===== src/rtl/coproc_ctrl_param_if.sv =====
`default_nettype none
// ============================================================================
// Module      : coproc_ctrl_param_if
// Description : Bus bundle between the coprocessor sequencer and its
//               neighbours: operand fetch handshake with the matrix manager,
//               ALU launch/completion, and result write-back handshake.
//               master = sequencer side, slave = matrix manager / ALU side.
// Signals     : rd_req/rd_ack, mat_a_in, mat_b_in     operand fetch
//               alu_start, alu_op, alu_a, alu_b        ALU launch
//               alu_done, alu_res                      ALU completion
//               wr_req/wr_ack, mat_res                 result write-back
// Revision    : 1.0 - initial release
// ============================================================================
interface coproc_ctrl_param_if #(
  parameter int MAT_W = 225,
  parameter int OP_W  = 3
) ();
  logic             rd_req;
  logic             rd_ack;
  logic [MAT_W-1:0] mat_a_in;
  logic [MAT_W-1:0] mat_b_in;
  logic             alu_start;
  logic [OP_W-1:0]  alu_op;
  logic [MAT_W-1:0] alu_a;
  logic [MAT_W-1:0] alu_b;
  logic             alu_done;
  logic [MAT_W-1:0] alu_res;
  logic             wr_req;
  logic             wr_ack;
  logic [MAT_W-1:0] mat_res;

  modport master (
    output rd_req, alu_start, alu_op, alu_a, alu_b, wr_req, mat_res,
    input  rd_ack, mat_a_in, mat_b_in, alu_done, alu_res, wr_ack
  );

  modport slave (
    input  rd_req, alu_start, alu_op, alu_a, alu_b, wr_req, mat_res,
    output rd_ack, mat_a_in, mat_b_in, alu_done, alu_res, wr_ack
  );
endinterface
`default_nettype wire


===== src/rtl/coproc_ctrl_param.sv =====
`default_nettype none
// ============================================================================
// Module      : coproc_ctrl_param
// Description : Sequencer for the matrix coprocessor. A rising edge on sinal
//               starts one operation: validate opcode, fetch operands A/B,
//               launch the ALU, wait for completion under a watchdog, write
//               the result back and report status.
// Ports       : clk, rst (async, active high)
//               sinal     in   start level (rising edge = request)
//               operacao  in   opcode, sampled when the start is accepted
//               busy      out  high while not idle
//               done_o    out  one-cycle pulse at end of every operation
//               erro      out  00 ok / 01 bad opcode / 10 ALU timeout (sticky)
//               op_count  out  successful operations, wraps at 256
//               leds      out  {state, erro, mat_res[3:0]}
//               bus       master side of coproc_ctrl_param_if
// Revision    : 1.0 - initial release
// ============================================================================
module coproc_ctrl_param #(
  parameter int N       = 5,
  parameter int ELEM_W  = 9,
  parameter int OP_W    = 3,
  parameter int NUM_OPS = 7,
  parameter int TIMEOUT = 1023
) (
  input  wire logic            clk,
  input  wire logic            rst,
  input  wire logic            sinal,
  input  wire logic [OP_W-1:0] operacao,
  output logic                 busy,
  output logic                 done_o,
  output logic [1:0]           erro,
  output logic [7:0]           op_count,
  output logic [8:0]           leds,
  coproc_ctrl_param_if.master  bus
);

  localparam int MAT_W   = N * N * ELEM_W;
  // Timer only ever has to reach TIMEOUT-1; keep at least one bit.
  localparam int TIMER_W = (TIMEOUT > 1) ? $clog2(TIMEOUT) : 1;
  localparam logic [TIMER_W-1:0] TIMER_LAST = TIMER_W'(TIMEOUT - 1);
  localparam logic [31:0]        OPS_LIMIT  = 32'(NUM_OPS);

  typedef enum logic [2:0] {
    S_IDLE     = 3'd0,
    S_FETCH    = 3'd1,
    S_LAUNCH   = 3'd2,
    S_WAIT_ALU = 3'd3,
    S_WRITE    = 3'd4,
    S_DONE     = 3'd5,
    S_ERR      = 3'd6
  } state_t;

  state_t               state;
  logic                 sinal_d;
  logic                 start_p;
  logic [TIMER_W-1:0]   timer;

  // Every output is registered and updated together with the state it
  // belongs to, so each branch below sets the outputs of the state it enters.
  always_ff @(posedge clk or posedge rst) begin
    if (rst) begin
      state         <= S_IDLE;
      sinal_d       <= 1'b0;
      start_p       <= 1'b0;
      timer         <= '0;
      busy          <= 1'b0;
      done_o        <= 1'b0;
      erro          <= 2'b00;
      op_count      <= 8'd0;
      bus.rd_req    <= 1'b0;
      bus.alu_start <= 1'b0;
      bus.alu_op    <= '0;
      bus.alu_a     <= '0;
      bus.alu_b     <= '0;
      bus.wr_req    <= 1'b0;
      bus.mat_res   <= '0;
    end else begin
      sinal_d       <= sinal;
      start_p       <= sinal & ~sinal_d;
      // Pulse outputs default low; the entering branch raises them.
      alu_start_clr();
      case (state)
        S_IDLE: begin
          // start_p seen in any other state is simply dropped.
          if (start_p) begin
            bus.alu_op <= operacao;
            busy       <= 1'b1;
            if (32'(operacao) >= OPS_LIMIT) begin
              erro   <= 2'b01;
              done_o <= 1'b1;
              state  <= S_ERR;
            end else begin
              erro       <= 2'b00;
              bus.rd_req <= 1'b1;
              state      <= S_FETCH;
            end
          end
        end
        S_FETCH: begin
          if (bus.rd_ack) begin
            bus.alu_a     <= bus.mat_a_in;
            bus.alu_b     <= bus.mat_b_in;
            bus.rd_req    <= 1'b0;
            bus.alu_start <= 1'b1;
            state         <= S_LAUNCH;
          end
        end
        S_LAUNCH: begin
          timer <= '0;
          state <= S_WAIT_ALU;
        end
        S_WAIT_ALU: begin
          // Completion wins over the watchdog in the expiry cycle.
          if (bus.alu_done) begin
            bus.mat_res <= bus.alu_res;
            bus.wr_req  <= 1'b1;
            state       <= S_WRITE;
          end else if (timer == TIMER_LAST) begin
            erro   <= 2'b10;
            done_o <= 1'b1;
            state  <= S_ERR;
          end else begin
            timer <= timer + 1'b1;
          end
        end
        S_WRITE: begin
          if (bus.wr_ack) begin
            bus.wr_req <= 1'b0;
            done_o     <= 1'b1;
            op_count   <= op_count + 8'd1;
            state      <= S_DONE;
          end
        end
        S_DONE, S_ERR: begin
          busy  <= 1'b0;
          state <= S_IDLE;
        end
        default: begin
          busy       <= 1'b0;
          bus.rd_req <= 1'b0;
          bus.wr_req <= 1'b0;
          state      <= S_IDLE;
        end
      endcase
    end
  end

  // Clears the single-cycle pulses at the start of every clocked update.
  task automatic alu_start_clr();
    bus.alu_start <= 1'b0;
    done_o        <= 1'b0;
  endtask

  assign leds = {state, erro, bus.mat_res[3:0]};

endmodule
`default_nettype wire


===== src/flat_wrapper.sv =====
// flat-port wrapper written by rule: the top's interface ports become plain ports
module coproc_ctrl_param_flat 
#(
  parameter int N       = 5,
  parameter int ELEM_W  = 9,
  parameter int OP_W    = 3,
  parameter int NUM_OPS = 7,
  parameter int TIMEOUT = 1023
)
  (clk, rst, sinal, operacao, busy, done_o, erro, op_count, leds, bus_rd_req, bus_alu_start, bus_alu_op, bus_alu_a, bus_alu_b, bus_wr_req, bus_mat_res, bus_rd_ack, bus_mat_a_in, bus_mat_b_in, bus_alu_done, bus_alu_res, bus_wr_ack);
  coproc_ctrl_param_if #(.MAT_W((225)), .OP_W(OP_W)) bus_i ();
  input  wire logic clk;
  input  wire logic rst;
  input  wire logic sinal;
  input  wire logic [OP_W-1:0] operacao;
  output logic busy;
  output logic done_o;
  output logic [1:0] erro;
  output logic [7:0] op_count;
  output logic [8:0] leds;
  output wire logic [$bits(bus_i.rd_req)-1:0] bus_rd_req;
  output wire logic [$bits(bus_i.alu_start)-1:0] bus_alu_start;
  output wire logic [$bits(bus_i.alu_op)-1:0] bus_alu_op;
  output wire logic [$bits(bus_i.alu_a)-1:0] bus_alu_a;
  output wire logic [$bits(bus_i.alu_b)-1:0] bus_alu_b;
  output wire logic [$bits(bus_i.wr_req)-1:0] bus_wr_req;
  output wire logic [$bits(bus_i.mat_res)-1:0] bus_mat_res;
  input wire logic [$bits(bus_i.rd_ack)-1:0] bus_rd_ack;
  input wire logic [$bits(bus_i.mat_a_in)-1:0] bus_mat_a_in;
  input wire logic [$bits(bus_i.mat_b_in)-1:0] bus_mat_b_in;
  input wire logic [$bits(bus_i.alu_done)-1:0] bus_alu_done;
  input wire logic [$bits(bus_i.alu_res)-1:0] bus_alu_res;
  input wire logic [$bits(bus_i.wr_ack)-1:0] bus_wr_ack;
  assign bus_rd_req = bus_i.rd_req;
  assign bus_alu_start = bus_i.alu_start;
  assign bus_alu_op = bus_i.alu_op;
  assign bus_alu_a = bus_i.alu_a;
  assign bus_alu_b = bus_i.alu_b;
  assign bus_wr_req = bus_i.wr_req;
  assign bus_mat_res = bus_i.mat_res;
  assign bus_i.rd_ack = bus_rd_ack;
  assign bus_i.mat_a_in = bus_mat_a_in;
  assign bus_i.mat_b_in = bus_mat_b_in;
  assign bus_i.alu_done = bus_alu_done;
  assign bus_i.alu_res = bus_alu_res;
  assign bus_i.wr_ack = bus_wr_ack;
  coproc_ctrl_param #(.N(N), .ELEM_W(ELEM_W), .OP_W(OP_W), .NUM_OPS(NUM_OPS), .TIMEOUT(TIMEOUT)) u_core (.clk(clk), .rst(rst), .sinal(sinal), .operacao(operacao), .busy(busy), .done_o(done_o), .erro(erro), .op_count(op_count), .leds(leds), .bus(bus_i));
endmodule

===== config.mk =====
export PLATFORM = ihp-sg13g2
export DESIGN_NAME = coproc_ctrl_param_flat
export DESIGN_NICKNAME = d
export VERILOG_FILES = /design/src/rtl/coproc_ctrl_param_if.sv /design/src/rtl/coproc_ctrl_param.sv /design/src/flat_wrapper.sv
export SDC_FILE = /design/constraint.sdc
export NUM_CORES = 1
export LEC_CHECK = 0
export BUFFER_PORTS_ARGS = -buffer_cell sg13g2_buf_2
export CORE_AREA = 18 18 449 452
export CTS_CLUSTER_DIAMETER = 30
export DETAILED_ROUTE_END_ITERATION = 8
export DIE_AREA = 0 0 467 470
export GPL_TIMING_DRIVEN = 1
export PLACE_DENSITY = 0.51
export RECOVER_POWER = 25
export SLEW_MARGIN = 20
export SYNTH_ARGS = -nofsm -noshare
export SYNTH_HDL_FRONTEND = slang
export SYNTH_SLANG_ARGS = --single-unit

===== constraint.sdc =====
create_clock -name clk -period 17.5 [get_ports clk]
set_clock_uncertainty 0.05 [all_clocks]
set_input_delay 1.75 -clock clk [delete_from_list [all_inputs] [get_ports clk]]
set_output_delay 1.75 -clock clk [all_outputs]
set_load 0.02 [all_outputs]

== Word level (Yosys, flattened, before mapping) ==
Index checks and enable logic that the tools add are counted.

* Register bits: 708
* Input port bits: 684
* Word-level logic and storage cells: 87

* $add $sub $neg: 2
* Equal/unequal tests: 16
* Multiplexer cells: 32
* Reductions and logical operators: 16
* Bitwise gates (word level): 5
* Order comparisons: 1

{| class="wikitable"
|+ Operators with widths
! operator !! number
|-
| $mux W10 || 2
|-
| $pmux W10 S2 || 1
|-
| $mux W3 || 6
|-
| $pmux W3 S5 || 1
|-
| $mux W1 || 14
|-
| $ne A2 B2 Y1 const B || 6
|-
| $reduce_and A4 Y1 || 3
|-
| $add A10 B1 Y10 const B || 1
|-
| $eq A10 B10 Y1 const B || 1
|-
| $reduce_and A2 Y1 || 5
|-
| $reduce_or A5 Y1 || 2
|-
| $eq A3 B3 Y1 const B || 3
|-
| $pmux W1 S3 || 3
|-
| $add A8 B1 Y8 const B || 1
|-
| $eq A3 B2 Y1 const B || 2
|-
| $mux W2 || 3
|-
| $reduce_and A3 Y1 || 2
|-
| $ne A2 B1 Y1 const B || 2
|-
| $not A1 Y1 || 4
|-
| $pmux W2 S2 || 1
|-
| $reduce_bool A2 Y1 || 2
|-
| $reduce_or A4 Y1 || 1
|-
| $eq A3 B1 Y1 const B || 1
|-
| $ge A3 B3 Y1 const B || 1
|-
| 4 further kinds || 4
|}

== Logic depth before layout (Yosys ltp) ==
Gate-level depths: netlist of the first run.

* Depth in word-level cells: 4
* Gate-level depth with buffers: 8

== Least setup slack after synthesis of the first run ==
No wires, ideal clock.

* Path kind: input to register
* Start: input bus_rd_ack
* End: register u_core.bus.alu_b[100] (netlist name)
* Buffers on the path: 4
* Stages on the path: 7
* Arrival: 2.406 ns
* Setup time: 0.122 ns
* Path slack: 14.922 ns
* Path through: nand2_2 -> nor3_2 -> buf_4 -> buf_16 -> buf_16 -> buf_16 -> mux2_1

* Longest elaborated chain between the ends: 1

{| class="wikitable"
|+ RTL lines
! item !! RTL line !! source
|-
| start, declared || flat_wrapper.sv:28 || <nowiki>input wire logic [$bits(bus_i.rd_ack)-1:0] bus_rd_ack;</nowiki>
|-
| $reduce_and A2 Y1 (no source line) || n/a ||
|}

Every way passes these cells.
A chain may end at the register's enable or synchronous reset.

== Final worst setup path of the first run ==
* Start: input bus_rd_ack
* End: register u_core.bus.alu_a[153] (netlist name)

* Longest elaborated chain between the ends: 1

{| class="wikitable"
|+ RTL lines
! item
|-
| $reduce_and A2 Y1 (no source line)
|}

Every way passes these cells.

==> impl_metrics.toml, run 1 <==
[setup_path]
crit_arrival_ns = 4.70
setup.worst_path.start_class = "input pin"
critPathRequiredTime_ns = 17.75
end_kind = "register"
worstSetupPathType = "input pin to register"
cp_max_fo = 8

[synth]
synth_cell_types = 34
synth.top_cell.area_share = 0.676
synthCells = 1606
synthMuxAreaShare = 0.240
postSynthNetCount = 2290
synthTopCellsByArea = "dfrbpq_1, mux2_1, buf_16, buf_8, xnor2_1"
yosys.area_share.simple = 0.0134
synth.most_common_cell = "dfrbpq_1"
synth_ff_type = "dfrbpq_1"
synth_comb_area_leader = "multiplexers"
yosysTopAreaCell = "dfrbpq_1"
synth_compound_area_frac = 0.00414
netlist_area_mm2 = 0.0513
synth_xor_area_frac = 0.00425
ys_seq_elements = 708
synth_common_cells = "dfrbpq_1, mux2_1, buf_16"
avgSynthCellArea_um2 = 31.9
ys_warn_count = 1
synth_seq_area_share = 0.676

[final_layout]
finalNetCount = 4072
fin_util = 0.410
nFillCells = 11000
area_delta_synth_final_pct = 48.4
layout-drive-gt1-share = 0.437

[power]
power.switching_uw = 2310
powerDensity_mw_per_mm2 = 119
leakagePower_uw = 7.57
vdd_drop_max_v = 0.00148
switching_share = 0.256
pwr-share-clk = 0.363
p_comb_frac = 0.237
p_int_uw = 6720
seqPwrFrac = 0.400

[detailed_routing]
avgRoutedWirePerCell_um = 50.7
drc = 0
routed_wl_um = 180000
drt-pass1-iter-count = 6
vias = 20000
viasPerCell = 5.62
drtAntennaViolNets = 0
drt_iter0_drc = 896

[clock_network]
postCtsSetupBuffers = 0
cts_buffer_depth = 4
postCtsHoldBufs = 0
numCtsBuffers = 273
clkTransAtPathRegs_ns = 0.02
clk_latency_ns = 0.43
cts_tree = "done"
cts_resized = 0
cts_sinks = 708
cts_root_buf = "buf_16"
cts_max_level = 5

[global_route]
grt.busiest_layer = "Metal2"
grt_use_total = 0.102
grtUsagemetal4 = 0.000713
antenna_found_initial = 13
grt_pass1_wl_um = 234000
grt_pass1_vias = 22100
grt_max_degree = 17
grtUsagemetal2 = 0.246
gr-usage-metal3 = 0.169
grt.overflow.total = 0

[timing]
slew_violations = 0
drv_fanout = 1
fmax_mhz = 225
setup-violations-final = 0
grt_setup_unrepaired = "false"
setup_tns_ns = 0
fin_crit_sh = 0.254
slew_headroom = 0.641
worst_pin_slew_ns = 0.901
min_period_ns = 4.45
hold_viol_final = 0

[die]
ios = 1386
nWellTaps = 0
dieArea_mm2 = 0.219
fp.dieW_um = 467
core_area_mm2 = 0.186
fp-row-count = 114
start_util = 0.276
die_y_um = 470

[run_status]
violations = "max-fanout violations"
status = "finished, violations left"

[placed_design]
hpwlAfterDp_um = 154000
gp_congestion = 0.668
numPortBuffers = 1385

[flow_run]
maxCapViolations = 0

[hold_path]
min_path_type = "register to register"
[cells by family after synthesis]
kind of cell	Yosys count
flip-flops	708
multiplexers	678
buffers and inverters	115
AND/OR/NAND/NOR	69
AO/OA/AOI/OAI	21
XOR/XNOR	15
[power by group through the flow]
stage / logic [uW] / clock network (uW) / registers, uW
2_1_floorplan: 938 / 0 / 4090
3_3_place_gp: 2210 / 0 / 3640
3_5_place_dp: 2210 / 0 / 3630
4_1_cts: 2210 / 3280 / 3630
5_1_grt: 2270 / 3370 / 3690
6_report: 2140 / 3280 / 3620
[state kept, by name, summed over array words and instances, names as in the netlist]
name	count
u_core.timer	10
u_core.done_o	1
u_core.bus.alu_start	1
u_core.op_count	8
u_core.busy	1
u_core.start_p	1
u_core.erro	2
u_core.bus.alu_op	3
u_core.bus.alu_a	225
u_core.bus.mat_res	225
u_core.sinal_d	1
u_core.state	3
u_core.bus.alu_b	225
u_core.bus.rd_req	1
u_core.bus.wr_req	1
[through the flow]
| stage | setup slack [ns] | hold WS [ns] | cell area, um^2 | total power [uW] | cells |
|---|---|---|---|---|---|
| 3_5_place_dp | 12.99 | 0.177 | 62400 | 5840 | 3113 |
| 4_1_cts | 13.54 | 0.178 | 76500 | 9130 | 3555 |
| 5_1_grt | 12.88 | 0.185 | 76100 | 9330 | 3557 |
| 3_3_place_gp | 13.06 | 0.169 | 62400 | 5850 | 3113 |
| 6_report | 13.05 | 0.176 | 76100 | 9040 | 3559 |
| 2_1_floorplan | 3.62 | 0.164 | 51300 | 5030 | 1606 |
[final timing paths]
path	from	to	slack (ns)	depth (start not counted)
min in group asynchronous	rst	u_core.bus.mat_res[177]$_DFFE_PP0P_	1.62	2
min reg2reg	u_core.sinal_d$_DFF_PP0_	u_core.start_p$_DFF_PP0_	0.18	1
max reg2reg	u_core.state[0]$_DFFE_PP0P_	u_core.bus.alu_a[153]$_DFFE_PP0P_	14.07	10
max	bus_rd_ack	u_core.bus.alu_a[153]$_DFFE_PP0P_	13.05	11
max in group asynchronous	rst	u_core.bus.alu_a[95]$_DFFE_PP0P_	13.97	9
min	u_core.sinal_d$_DFF_PP0_	u_core.start_p$_DFF_PP0_	0.18	1
[critical path, cell delays in order]
cell and delay, ns:
buf_2 0.05, nand2_1 0.11, nor3_1 0.73, buf_1 0.35
buf_1 0.29, buf_1 0.24, buf_1 0.22, buf_1 0.25
buf_1 0.26, buf_1 0.25, mux2_1 0.21
[final cells by class]
cell class	count	area [um^2]	area share
multi-input cells	783	13400	0.176
inverters	10	54.4	0.000715
clock inverters	131	864	0.0113
repair buffers	1612	13800	0.182
clock buffers	311	13300	0.174
diodes	4	21.8	0.000286
flip-flops and latches	708	34700	0.456
[layout by cell type, fill, tap and decap left out, drive strengths merged]
cell type  Yosys  routed
dfrbpq       708     708
buf          105    1923
nand2b         4       4
nand3b         1       1
nor4           6       6
nand3          9       9
nand2         11      11
nor2          12      12
inv           10     141
a21oi          5       5
nor3           4       4
or3            2       2
xor2           2       2
a21o           1       1
or2            1       1
mux2         678     678
and2           2       2
and4           1       1
and3           3       3
xnor2         13      13
antennanp      0       4
a221oi         2       2
nor2b          6       6
a22oi          4       4
o21ai          9       9
nand4          7       7
[per-layer routing]
layer	up-vias	routed length (um)
Metal5	-	152
Metal4	20	2210
Metal3	167	82300
Metal2	9742	95700
Metal1	10100	-
Power figures use the tool's default switching activity.
==> run 2: changes to the inputs <==
ABC_AREA = 1   (was unset)
CORE_AREA = 18 18 456 459   (was 18 18 449 452)
DIE_AREA = 0 0 474 477   (was 0 0 467 470)
PLACE_DENSITY = 0.49   (was 0.51)
clock period = 4.3 ns   (was 17.5 ns; I/O delays follow)
==> impl_metrics.toml, run 2 <==
[clock_network]
cts_buffer_depth = 4
clk_latency_ns = 0.42
cts_resized = 0
cts_max_level = 5
cts_root_buf = "buf_16"
numCtsBuffers = 272
cts_tree = "done"
clkTransAtPathRegs_ns = 0.02
cts_sinks = 708

[power]
p_total_uw = 36700
vdd_drop_max_v = 0.00702
powerDensity_mw_per_mm2 = 475
leakagePower_uw = 7.95

[die]
dieArea_mm2 = 0.226
nWellTaps = 0
fp.dieW_um = 474
core_area_mm2 = 0.192
fp-row-count = 116
start_util = 0.260
ios = 1386
die_y_um = 477

[final_layout]
layout_commonest_cell = "buf_2"
area_delta_synth_final_pct = 54.7
fin_util = 0.402
final_cell_mix = "buf_2, dfrbpq_1, mux2_1"
fin_cells = 3612
layout-drive-gt1-share = 0.489
reg_top3 = "u_core.bus.alu_a x225, u_core.bus.alu_b x225, u_core.bus.mat_res x225"
nFillCells = 11400
final_area_mm2 = 0.0771
finalNetCount = 4132

[global_route]
grt_pass1_vias = 22800
antenna_found_initial = 1
grt.overflow.total = 0
grt_max_degree = 17
grt_use_total = 0.0961
grt_pass1_wl_um = 229000

[synth]
ys_warn_count = 1
synth_xor_area_frac = 0.00175
synthTopCellsByArea = "dfrbpq_1, mux2_1, buf_8, buf_4, nand2_1"
postSynthNetCount = 2306
netlist_area_mm2 = 0.0499
synth_cell_types = 30
synthCells = 1622
synthMuxAreaShare = 0.247
synth.top_cell.area_share = 0.696
ys_seq_elements = 708
avgSynthCellArea_um2 = 30.7
synth_common_cells = "dfrbpq_1, mux2_1, buf_4"
synth_ff_type = "dfrbpq_1"
synth.most_common_cell = "dfrbpq_1"
synth_compound_area_frac = 0.00546
yosysTopAreaCell = "dfrbpq_1"
synth_comb_area_leader = "multiplexers"
yosys.area_share.simple = 0.0136
synth_seq_area_share = 0.696

[setup_path]
worstSetupPathType = "register to register"
critPathRequiredTime_ns = 4.55
end_kind = "register"
setup.worst_path.start_class = "register"
cp_max_fo = 7
crit_arrival_ns = 2.53
regToRegSetupSlack_ns = 2.02

[run_status]
status = "finished, violations left"
violations = "max-fanout violations"

[detailed_routing]
vias = 20100
drt_iter0_drc = 997
metal3_length_um = 85400
routed_wl_um = 176000
avgRoutedWirePerCell_um = 48.6
drt-pass1-iter-count = 5
drc = 0
wl_metal2_um = 88600
drtAntennaViolNets = 0
metal4_length_um = 1330
viasPerCell = 5.56

[placed_design]
gp_congestion = 0.637
placed_area_mm2 = 0.0625
hpwlAfterDp_um = 149000
post-place-cells = 3141
numPortBuffers = 1385

[timing]
setup-violations-final = 0
drv_fanout = 1
min_period_ns = 2.28
slew_violations = 0
grt_setup_unrepaired = "false"
fin_crit_sh = 0.530
setup_tns_ns = 0
slew_headroom = 0.813
worst_pin_slew_ns = 0.468
hold_viol_final = 0
fmax_mhz = 439

[flow_run]
maxCapViolations = 0

[hold_path]
min_path_type = "input pin to register"
[run 2: timing repair]
| action | CTS | global route |
|---|---|---|
| hold endpoints to repair | 7 | 26 |
| setup buffers | 0 | 0 |
| hold buffers | 7 | 26 |
| setup endpoints to repair | 0 | 0 |
[run 2: cell type report]
cell class,count,area (um^2),share of cell area
Antenna cell,1,5.44,0.0000706
Clock buffer,312,13300,0.173
Clock inverter,125,816,0.0106
Inverter,27,201,0.00261
Multi-Input combinational cell,790,13300,0.173
Sequential cell,708,34700,0.450
Timing Repair Buffer,1649,14800,0.192
[run 2: logic make-up (layout without fill, tap and decap cells)]
group / after synthesis / count (layout)
compound gates: 29 / 29
flops: 708 / 708
buf+inv: 124 / 2113
other cells: 0 / 1
simple gates: 77 / 77
xor+xnor: 6 / 6
mux: 678 / 678
[run 2: final timing paths]
| check | from | to | cells after the start |
|---|---|---|---|
| max | u_core.state[0]$_DFFE_PP0P_ | u_core.bus.alu_a[32]$_DFFE_PP0P_ | 11 |
| min | bus_mat_b_in[209] | u_core.bus.alu_b[209]$_DFFE_PP0P_ | 2 |
| max reg2reg | u_core.state[0]$_DFFE_PP0P_ | u_core.bus.alu_a[32]$_DFFE_PP0P_ | 11 |
| min reg2reg | u_core.sinal_d$_DFF_PP0_ | u_core.start_p$_DFF_PP0_ | 1 |
| max in group asynchronous | rst | u_core.bus.mat_res[92]$_DFFE_PP0P_ | 7 |
| min in group asynchronous | rst | u_core.bus.alu_a[178]$_DFFE_PP0P_ | 3 |
[run 2: per-stage QoR]
stage               hold WS [ns]  worst slack (ns)
floorplan                  0.164             0.595
global placement           0.178              1.99
detailed placement         0.169              1.94
CTS                      0.00219              1.94
global route            0.000405              1.71
finish                     0.145              2.02
[run 2: critical path, cell delays in order (launching register included)]
cell and delay (ns):
dfrbpq_1 0.33, inv_16 0.05, nor3_1 0.08, inv_1 0.09
nor2b_1 0.19, buf_4 0.23, buf_8 0.12, buf_1 0.17
buf_1 0.20, buf_1 0.22, buf_1 0.22, mux2_1 0.20
[run 2: report_power, final]
group          switching (uW)  total, uW  internal (uW)
combinational            4680       8700           4010
sequential               1240      14600          13400
clock                    3350      13300           9970
total                    9270      36700          27400
[run 2: layer usage]
layer,global-route usage,part of all wire
Metal5,0,0.00095
Metal4,0.000145,0.0076
Metal3,0.171,0.49
Metal2,0.216,0.50
==> run 3: changes to the inputs <==
clock period = 2.3 ns   (was 4.3 ns; I/O delays follow)
==> impl_metrics.toml, run 3 (synthesized netlist as in run 2, its figures left out) <==
[setup_path]
crit_arrival_ns = 2.05
cp.depth = 8
worstSetupPathType = "register to register"
cpLargestDelayFamily = "buffers and inverters"
critPathRequiredTime_ns = 2.55
r2r_cells = 8
cp_max_fo = 8
setup.worst_path.start_class = "register"
worst-path-buf-inv = 5
crit_slowest_cell = "dfrbpq_1"
crit_path_cell_trace = "inv_16, nor3_2, inv_1, nor2b_1, buf_4, buf_2, buf_1, mux2_1"
cpPeakStageDelay_ns = 0.34
end_kind = "register"

[die]
start_util = 0.260
ios = 1386
nWellTaps = 0
fp-row-count = 116
dieArea_mm2 = 0.226
core_area_mm2 = 0.192
die_y_um = 477
fp.dieW_um = 474

[detailed_routing]
drtAntennaViolNets = 0
drt-pass1-iter-count = 5
vias = 23400
viasPerCell = 5.46
routed_wl_um = 189000
drc = 0
avgRoutedWirePerCell_um = 43.9
drt_iter0_drc = 1280

[placed_design]
gp_congestion = 0.661
numPortBuffers = 1385
hpwlAfterDp_um = 150000
placed_area_mm2 = 0.0630

[timing]
hold_viol_final = 0
setup_tns_ns = 0
grt_setup_unrepaired = "false"
setup-violations-final = 0
worst_pin_slew_ns = 0.367
drv_fanout = 1
slew_headroom = 0.854
slew_violations = 0
min_period_ns = 1.80
fmax_mhz = 555
fin_crit_sh = 0.783

[clock_network]
postCtsSetupBuffers = 0
cts_max_level = 5
cts_buffer_depth = 4
cts_root_buf = "buf_16"
cts_sinks = 708
numCtsBuffers = 271
clkTransAtPathRegs_ns = 0.02
clk_latency_ns = 0.42
cts_tree = "done"
cts_resized = 0

[final_layout]
final_cell_mix = "buf_2, dfrbpq_1, dlygate4sd3_1"
layout-drive-gt1-share = 0.425
finalNetCount = 4806
area_delta_synth_final_pct = 76.7
final_area_mm2 = 0.0881
nFillCells = 10400
layout_commonest_cell = "buf_2"
reg_top3 = "u_core.bus.alu_a x225, u_core.bus.alu_b x225, u_core.bus.mat_res x225"

[global_route]
grt.overflow.total = 0
grt_pass1_wl_um = 252000
antenna_found_initial = 3
grt_pass1_vias = 25900
grt_use_total = 0.103
grt_max_degree = 17

[run_status]
status = "finished, violations left"
violations = "max-fanout violations"

[power]
vdd_drop_max_v = 0.0112
leakagePower_uw = 7.56
powerDensity_mw_per_mm2 = 792

[hold_path]
hold_depth = 3
min_path_type = "input pin to register"

[flow_run]
maxCapViolations = 0
## run 3: area by class of cell
class / instances / area (um^2) / area share
Clock buffer: 308 / 13200 / 0.150
Multi-Input combinational cell: 790 / 13300 / 0.151
Sequential cell: 708 / 34700 / 0.394
Clock inverter: 133 / 880 / 0.00999
Inverter: 27 / 201 / 0.00229
Antenna cell: 1 / 5.44 / 0.0000618
Timing Repair Buffer: 2324 / 25800 / 0.292
## run 3: per-layer routing
| layer | up-vias | track usage | wire [um] |
|---|---|---|---|
| Metal4 | 4 | 0.00236 | 2970 |
| Metal2 | 11500 | 0.247 | 99300 |
| Metal1 | 11500 | - | - |
| Metal3 | 344 | 0.171 | 86200 |
| Metal5 | - | 0 | 36 |
## run 3: worst paths after layout
path                                                endpoint  slack, ns                      startpoint
setup / recovery             u_core.bus.alu_a[4]$_DFFE_PP0P_       0.50     u_core.state[0]$_DFFE_PP0P_
hold / removal                u_core.op_count[0]$_DFFE_PP0P_       0.09                      bus_wr_ack
setup reg to reg             u_core.bus.alu_a[4]$_DFFE_PP0P_       0.50     u_core.state[0]$_DFFE_PP0P_
hold reg to reg               u_core.op_count[7]$_DFFE_PP0P_       0.22  u_core.op_count[7]$_DFFE_PP0P_
max in group asynchronous  u_core.bus.alu_b[123]$_DFFE_PP0P_       0.82                             rst
min in group asynchronous  u_core.bus.alu_b[224]$_DFFE_PP0P_       0.49                             rst
## run 3: through the flow
step	instances	hold slack (ns)	setup slack (ns)	util	total power [uW]
after floorplan	1622	0.164	0.276	-	36100
after global placement	3169	0.221	0.522	0.328	44100
after detailed placement	3169	0.226	0.471	0.328	44000
after CTS	4290	0.00319	0.458	0.459	69800
after global routing	4291	0.00627	0.328	0.459	71900
final	4291	0.0907	0.498	0.459	69800
## run 3: timing repair
action | CTS | global route
hold endpoints to repair | 682 | 0
hold buffers | 680 | 0
setup endpoints to repair | 0 | 0
## run 3: power by group
part           internal (uW)  switching (uW)  total (uW)
clock network          18600            6360       24900
registers              25100            2340       27400
logic                   8240            9200       17400
## run 3: worst reg2reg max path, delay by kind of cell (launching register included)
family	cells	stage delay, ns
muxes	1	0.23
and+or+nand+nor	2	0.31
buffers and inverters	5	0.77
DFF	1	0.34
